$ cat src/rtl/quad_gen_pkg.sv
// Shared types and phase tables for the quadrature pulse generator.
package quad_gen_pkg;

  typedef enum logic {
    IDLE = 1'b0,
    RUN  = 1'b1
  } state_t;

  // Next {A,B} indexed by the current {A,B} (2 bits per entry, entry 0 in LSBs).
  // Forward cycle: 00->10->11->01->00
  localparam logic [7:0] FWD_NEXT = {2'b01, 2'b11, 2'b00, 2'b10};
  // Reverse cycle: 00->01->11->10->00
  localparam logic [7:0] REV_NEXT = {2'b10, 2'b00, 2'b11, 2'b01};

  function automatic logic [1:0] next_ab(input logic [1:0] ab, input logic dir);
    logic [2:0] idx;
    idx = {ab, 1'b0};
    return dir ? REV_NEXT[idx +: 2] : FWD_NEXT[idx +: 2];
  endfunction

endpackage

$ cat src/rtl/quad_step_timer.sv
// Loadable down-counter; tick is high for the one cycle the count sits at zero
// while enabled, so loading T-1 gives a tick every T clocks.
module quad_step_timer #(
  parameter int TW = 6
) (
  input  logic          clk,
  input  logic          rst,
  input  logic          load,
  input  logic          en,
  input  logic [TW-1:0] load_val,
  output logic          tick
);

  logic [TW-1:0] cnt;

  // Reload on request, otherwise count down to zero while enabled
  always_ff @(posedge clk or posedge rst) begin
    if (rst)                    cnt <= '0;
    else if (load)              cnt <= load_val;
    else if (en && cnt != '0)   cnt <= cnt - 1'b1;
  end

  assign tick = en && (cnt == '0);

endmodule

$ cat src/rtl/quad_pulse_gen.sv
// Quadrature step generator: emits STEPS A/B phase steps, one every
// (DIV+1)*PRESCALE clocks, tracking a modulo-256 position.
module quad_pulse_gen
  import quad_gen_pkg::*;
#(
  parameter int PRESCALE = 1024
) (
  input  logic       CLK,
  input  logic       RST,
  input  logic       START,
  input  logic       DIR,
  input  logic [7:0] STEPS,
  input  logic [3:0] DIV,
  output logic       A,
  output logic       B,
  output logic       BUSY,
  output logic       DONE,
  output logic [7:0] POS
);

  // Timer holds T-1, so 16*PRESCALE-1 is the largest value it ever sees.
  localparam int TW = $clog2(16 * PRESCALE);

  function automatic logic [TW-1:0] period_m1(input logic [3:0] d);
    return TW'((int'(d) + 1) * PRESCALE - 1);
  endfunction

  state_t        state, nxt;
  logic [7:0]    rem;
  logic [7:0]    pos;
  logic [1:0]    ab;
  logic          dir_q;
  logic [3:0]    div_q;
  logic          tick, load, accept, zcmd, step, fin;
  logic [TW-1:0] load_val;

  quad_step_timer #(.TW(TW)) u_timer (
    .clk      (CLK),
    .rst      (RST),
    .load     (load),
    .en       (state == RUN),
    .load_val (load_val),
    .tick     (tick)
  );

  // State register
  always_ff @(posedge CLK or posedge RST) begin
    if (RST) state <= IDLE;
    else     state <= nxt;
  end

  // Next state, command accept and step/reload decisions
  always_comb begin
    nxt      = state;
    load     = 1'b0;
    load_val = period_m1(div_q);
    accept   = 1'b0;
    zcmd     = 1'b0;
    step     = 1'b0;
    fin      = 1'b0;
    case (state)
      IDLE: begin
        if (START) begin
          if (STEPS != 8'd0) begin
            accept   = 1'b1;
            load     = 1'b1;
            load_val = period_m1(DIV);
            nxt      = RUN;
          end else begin
            zcmd = 1'b1;
          end
        end
      end
      RUN: begin
        if (tick) begin
          step = 1'b1;
          if (rem == 8'd1) begin
            fin = 1'b1;
            nxt = IDLE;
          end else begin
            load = 1'b1;
          end
        end
      end
      default: nxt = IDLE;
    endcase
  end

  // Command latch, phase/position stepping and status flags
  always_ff @(posedge CLK or posedge RST) begin
    if (RST) begin
      rem   <= '0;
      pos   <= '0;
      ab    <= 2'b00;
      dir_q <= 1'b0;
      div_q <= '0;
      BUSY  <= 1'b0;
      DONE  <= 1'b0;
    end else begin
      DONE <= zcmd | fin;
      BUSY <= (nxt == RUN);
      if (accept) begin
        rem   <= STEPS;
        dir_q <= DIR;
        div_q <= DIV;
      end
      if (step) begin
        ab  <= next_ab(ab, dir_q);
        pos <= dir_q ? pos - 8'd1 : pos + 8'd1;
        rem <= rem - 8'd1;
      end
    end
  end

  assign A   = ab[1];
  assign B   = ab[0];
  assign POS = pos;

endmodule
$ cat config.mk
export PLATFORM = asap7
export DESIGN_NAME = quad_pulse_gen
export DESIGN_NICKNAME = d
export VERILOG_FILES = /design/src/rtl/quad_gen_pkg.sv /design/src/rtl/quad_step_timer.sv /design/src/rtl/quad_pulse_gen.sv
export SDC_FILE = /design/constraint.sdc
export NUM_CORES = 1
export LEC_CHECK = 0
export BUFFER_PORTS_ARGS = -buffer_cell BUFx2_ASAP7_75t_R
export CAP_MARGIN = 40
export CORE_ASPECT_RATIO = 0.7
export CORE_UTILIZATION = 50
export CORNER = TC
export DETAILED_ROUTE_END_ITERATION = 6
export PLACE_DENSITY = 0.7
export REMOVE_ABC_BUFFERS = 1
export SYNTH_ARGS = -nofsm -noshare
export SYNTH_HDL_FRONTEND = slang
export SYNTH_HIERARCHICAL = 1
export SYNTH_MINIMUM_KEEP_SIZE = 0
export SYNTH_SLANG_ARGS = --single-unit
$ cat constraint.sdc
# times in ps, capacitances in fF
create_clock -name CLK -period 530 [get_ports CLK]
set_input_delay 79.5 -clock CLK [delete_from_list [all_inputs] [get_ports CLK]]
set_output_delay 79.5 -clock CLK [all_outputs]
set_load 2 [all_outputs]
== Word level (Yosys, flattened, before mapping) ==
Index checks and enable logic that the tools add are counted.

* Eq/ne operators: 1
* Add/subtract/negate cells: 8
* Reduce and logical (&&, ||, !) cells: 7
* Shift operators: 2
* Bitwise gates (word level): 2
* Multiplexer cells: 25

{| class="wikitable"
|+ Operators with widths
! cell !! number
|-
| two-way mux 14 bit || 5
|-
| subtractor 14 x 1 -> 14 bit, second input constant || 3
|-
| two-way mux 8 bit || 3
|-
| variable part select 8 x 4 -> 2 bit, first input constant || 2
|-
| subtractor 8 x 1 -> 8 bit, second input constant || 2
|-
| zero test 14 bit || 1
|-
| two-way mux 1 bit || 14
|-
| nonzero test 14 bit || 1
|-
| adder 4 x 1 -> 4 bit, second input constant || 2
|-
| adder 8 x 1 -> 8 bit, second input constant || 1
|-
| equality test 8 x 1 -> 1 bit, second input constant || 1
|-
| nonzero test 8 bit || 1
|-
| case mux 1 bit (2 select lines) || 2
|-
| nonzero test 2 bit || 2
|-
| logical AND 1 bit || 2
|-
| two-way mux 2 bit || 1
|-
| inverter 1 bit || 1
|-
| bitwise OR 1 bit || 1
|}

* Input bits: 16
* Register bits after elaboration: 39
* Logic and storage cells: 53
* Output and inout bits: 12

== Depth between registers and ports, before layout ==
* Depth in word-level cells: 6
* Mapped depth: 13

== Modules after synthesis ==
The synthesis kept the hierarchy.

{| class="wikitable"
|+ Modules (own cells, without submodules)
! module !! area an instance (um^2) !! times used !! cells an instance !! seq. area each (um^2)
|-
| quad_pulse_gen || 20.820 || 1 || 145 || 9.477
|-
| quad_step_timer || 16.184 || 1 || 116 || 5.307
|}

== Least setup slack after synthesis ==
Ideal clock, no wire load.

* Kind: reg2reg
* From: register u_timer.cnt[3]
* To: register u_timer.cnt[11]
* Required time: 503.0 ps
* Cell stages (with the launch flop): 13
* Arrival: 420.1 ps
* Path slack: 83.0 ps
* Setup time: 27.0 ps
* Cells stage by stage: DFFASRHQNx1 > AND5x2 > AND3x1 > AND2x2 > BUFx2 > NAND2x1 > BUFx2 > OAI21x1 > BUFx2 > INVx2 > BUFx2 > OA211x2 > AOI211x1

* Cells in the longest elaborated chain, start to end: 5

{| class="wikitable"
|+ RTL lines
! what !! line !! source
|-
| start: declaration || quad_step_timer.sv:14 || <nowiki>logic [TW-1:0] cnt;</nowiki>
|-
| start signal: assignment || quad_step_timer.sv:19 || <nowiki>else if (load) cnt <= load_val;</nowiki>
|-
| start signal: assignment || quad_step_timer.sv:20 || <nowiki>else if (en && cnt != '0) cnt <= cnt - 1'b1;</nowiki>
|-
| zero test 14 bit (*) || quad_step_timer.sv:23 || <nowiki>assign tick = en && (cnt == '0);</nowiki>
|-
| logical AND 1 bit (*) || quad_step_timer.sv:23 ||
|-
| via tick || quad_pulse_gen.sv:34 || <nowiki>logic tick, load, accept, zcmd, step, fin;</nowiki>
|-
| two-way mux 1 bit (*) || quad_pulse_gen.sv:75 || <nowiki>if (tick) begin</nowiki>
|-
| case mux 1 bit (2 select lines) (*) || quad_pulse_gen.sv:61 || <nowiki>case (state)</nowiki>
|-
| via load || quad_pulse_gen.sv:34 ||
|-
| two-way mux 14 bit / nonzero test 2 bit (equally long branches) || -- ||
|}

The timed path passes the listed nets; every way through them passes the cells marked *. The select of a mux whose other input is x is not followed.
A chain may end at the register's enable or synchronous reset.

== Worst setup path in the final report ==
* From: register u_timer.cnt[3]
* To: register u_timer.cnt[5]

Same word-level chain as after synthesis.

==> run metrics <==
status finished clean; vias post-DR 2610; max-cap violations 0; chip height around 9.2 um; Starting Density 51.6%; antenna-violating nets left 0; total track usage slightly above 7%; Worst Setup End Kind flip-flop; Congestion Overflow GR 0; Synth area leader DFFASRHQNx1; M4 Wirelength 58 um; deepest clock path buffer count 2; CTS clk-pin slew, worst paths 38 ps; Yosys top cell area share between 30% and 40%; maximum clock frequency between 2 and 2.5 GHz; fraction of registers with async set/reset between 90% and 100%; number of global-route vias before repair around 2400; Main synth FF type DFFASRHQNx1; Max IR drop VDD between 1500 and 2000 uV; Synth-to-Final Area Change 15.3%; global-route wire length before repair 1090 um; Fin. Hold Viols 0; post-CTS sizing 0; Ant. Diodes 0; drt drc 0; internal power between 150 and 200 uW; Filler Cells Inserted ~380; hold_buf cts 0; sequential group share of total power approximately 45%; Seq/Total Area, Yosys 40.0%; Clk Latency, worst-skew pair 54 ps; non-filler cells, final just under 400; Critical Path Fanout Max 26; Synth cell types 37; min-delay worst type in -> reg; Pre-antenna DRT Iters 4; Ports 28; WL M3 approximately 290 um; Die Area about 110 sq um; leakage power total 29.2 nW; Sw Pwr approximately 110 uW; cell count after synthesis about 260; utilization after layout between 50% and 60%; core area between 70 and 80 sq um; fin nets 350; WP data required around 570 ps; DP HPWL between 400 and 500 um; largest net degree at the start of global routing 27; Iter 0 DRT Violations 100; TritonCTS buffer count 5; Tmin final between 400 and 500 ps; DR vias/cell 6.76; row count 26; M3 Resource Use GR ~13%; busiest grt layer M2; M4 Use GR approximately 2.1%; clock sink count 39; Placed Cells incl. Taps roughly 380; gpl congestion approximately 0.54; unrepaired setup endpoints after global routing no; Clk pwr share between 10% and 20%; Synth Area per Inst ~0.14 sq um; IO Port Bufs 27; Worst-Margin Slew 217 ps; CTS tree done; GR Util M2 19.1%; crit path DAT ~500 ps; Root Buffer BUFx2; Cell Pwr Density a little over 7000 nW/um^2; setup violators final 0; Setup Skew between 5 and 6 ps; register bit total from synthesis 39; Critical Setup Path Class reg -> reg; dominant cells by area after synthesis DFFASRHQNx1 (40%), NAND2x1 (5.4%), OA211x2 (4.1%); sw frac 36.3%; Tcrit/Tclk final 84.9%; Combinational Power Share a little under two fifths; CP startpoint kind flip-flop; Syn. warnings 33; DIE WIDTH around 12 um; Avg WL per Cell ~1.7 um; max-slew violation count 0; share of layout cells above drive strength 1 approximately a third; postcts setup bufs 0; count leader, synth DFFASRHQNx1; Syn Std Cell Area roughly 37 sq um; total wire length about 650 um; synth cell count leaders DFFASRHQNx1 (39), INVx1 (32), NAND2x1 (23); H-tree Lvls 2; Fin Setup TNS 0 ps; Slew Limit Headroom approximately 32%; wl on M2 roughly 290 um
[layer usage]
metal	vias up	share of wire [%]
M5	0	2.6
M7	-	0
M6	0	0
M4	19	8.9
M3	141	45
M1	1009	-
M2	1441	44
[cell usage in the layout, fill, tap and decap left out, types with 10 or more instances in the layout]
cell type	count
INVx1	32
OA21x2	13
DFFASRHQNx1	39
OA211x2	13
AND3x1	12
OR4x1	10
OR3x1	11
AND2x2	11
NAND2x1	23
BUFx2	32
TIEHIx1	49
AO21x1	15
[stage by stage]
stage          power, mW  cell area (sq um)  hold WS [ps]  setup WS (ps)
2_1_floorplan      0.237               38.2          63.4           50.8
3_3_place_gp       0.250               41.9          64.7           92.6
3_5_place_dp       0.252               41.9          65.7           80.8
4_1_cts            0.303               42.7          39.0           81.5
5_1_grt            0.313               42.7          37.8           60.1
6_report           0.302               42.7          40.8           79.9
[state kept, by name, indices dropped and copies added, names as in the netlist]
name / cells
ab: 2
u_timer/cnt: 14
POS: 8
div_q: 4
BUSY: 1
rem: 8
DONE: 1
dir_q: 1
[power by group through the flow]
stage / combinational [mW] / sequential (mW) / clock (mW)
floorplan: 0.102 / 0.135 / 0
global route: 0.119 / 0.138 / 0.0559
finish: 0.113 / 0.136 / 0.0526
CTS: 0.113 / 0.136 / 0.0534
detailed placement: 0.113 / 0.139 / 0
global placement: 0.112 / 0.138 / 0
[layout make-up]
class	instances	area (sq um)	area share [%]
Multi-Input combinational cell	173	19.6	46.0
Sequential cell	39	14.8	34.7
Timing Repair Buffer	29	2.14	5.02
Tie cell	49	2.14	5.02
Inverter	36	1.65	3.86
Tap cell	52	1.52	3.55
Clock buffer	7	0.714	1.67
Clock inverter	1	0.0875	0.205
[final timing paths]
path | from | endpoint | cells after the start | slack (ps)
hold reg to reg | BUSY$_DFF_PP0_ | DONE$_DFF_PP0_ | 1 | 63
hold / removal | STEPS[2] | rem[2]$_DFFE_PP0P_ | 2 | 41
setup reg to reg | u_timer/cnt[3]$_DFFE_PP0P_ | u_timer/cnt[5]$_DFFE_PP0P_ | 9 | 80
max in group asynchronous | RST | div_q[0]$_DFFE_PP0P_ | 2 | 415
min in group asynchronous | RST | u_timer/cnt[7]$_DFFE_PP0P_ | 2 | 50
setup / recovery | u_timer/cnt[3]$_DFFE_PP0P_ | u_timer/cnt[5]$_DFFE_PP0P_ | 9 | 80
[cell families after synthesis]
| kind of cell | Yosys count | synth area share, % |
|---|---|---|
| flip-flops | 39 | 40.0 |
| buffers and inverters | 47 | 6.78 |
| other | 2 | 0.236 |
| XOR/XNOR | 11 | 4.81 |
| AO/OA/AOI/OAI | 68 | 22.8 |
| AND/OR/NAND/NOR | 93 | 24.9 |
| adder cells (fa/ha/maj) | 1 | 0.552 |
[worst max-delay path, cell delays in order (launching register included)]
cell         delay (ps)
DFFASRHQNx1          84
AND5x2               63
AND3x1               42
AND2x2               37
NAND2x1              40
OAI21x1              31
INVx2                51
NAND2x1              30
OA22x2               26
OA211x2              26
No activity file was read; power rests on OpenSTA's default activity.
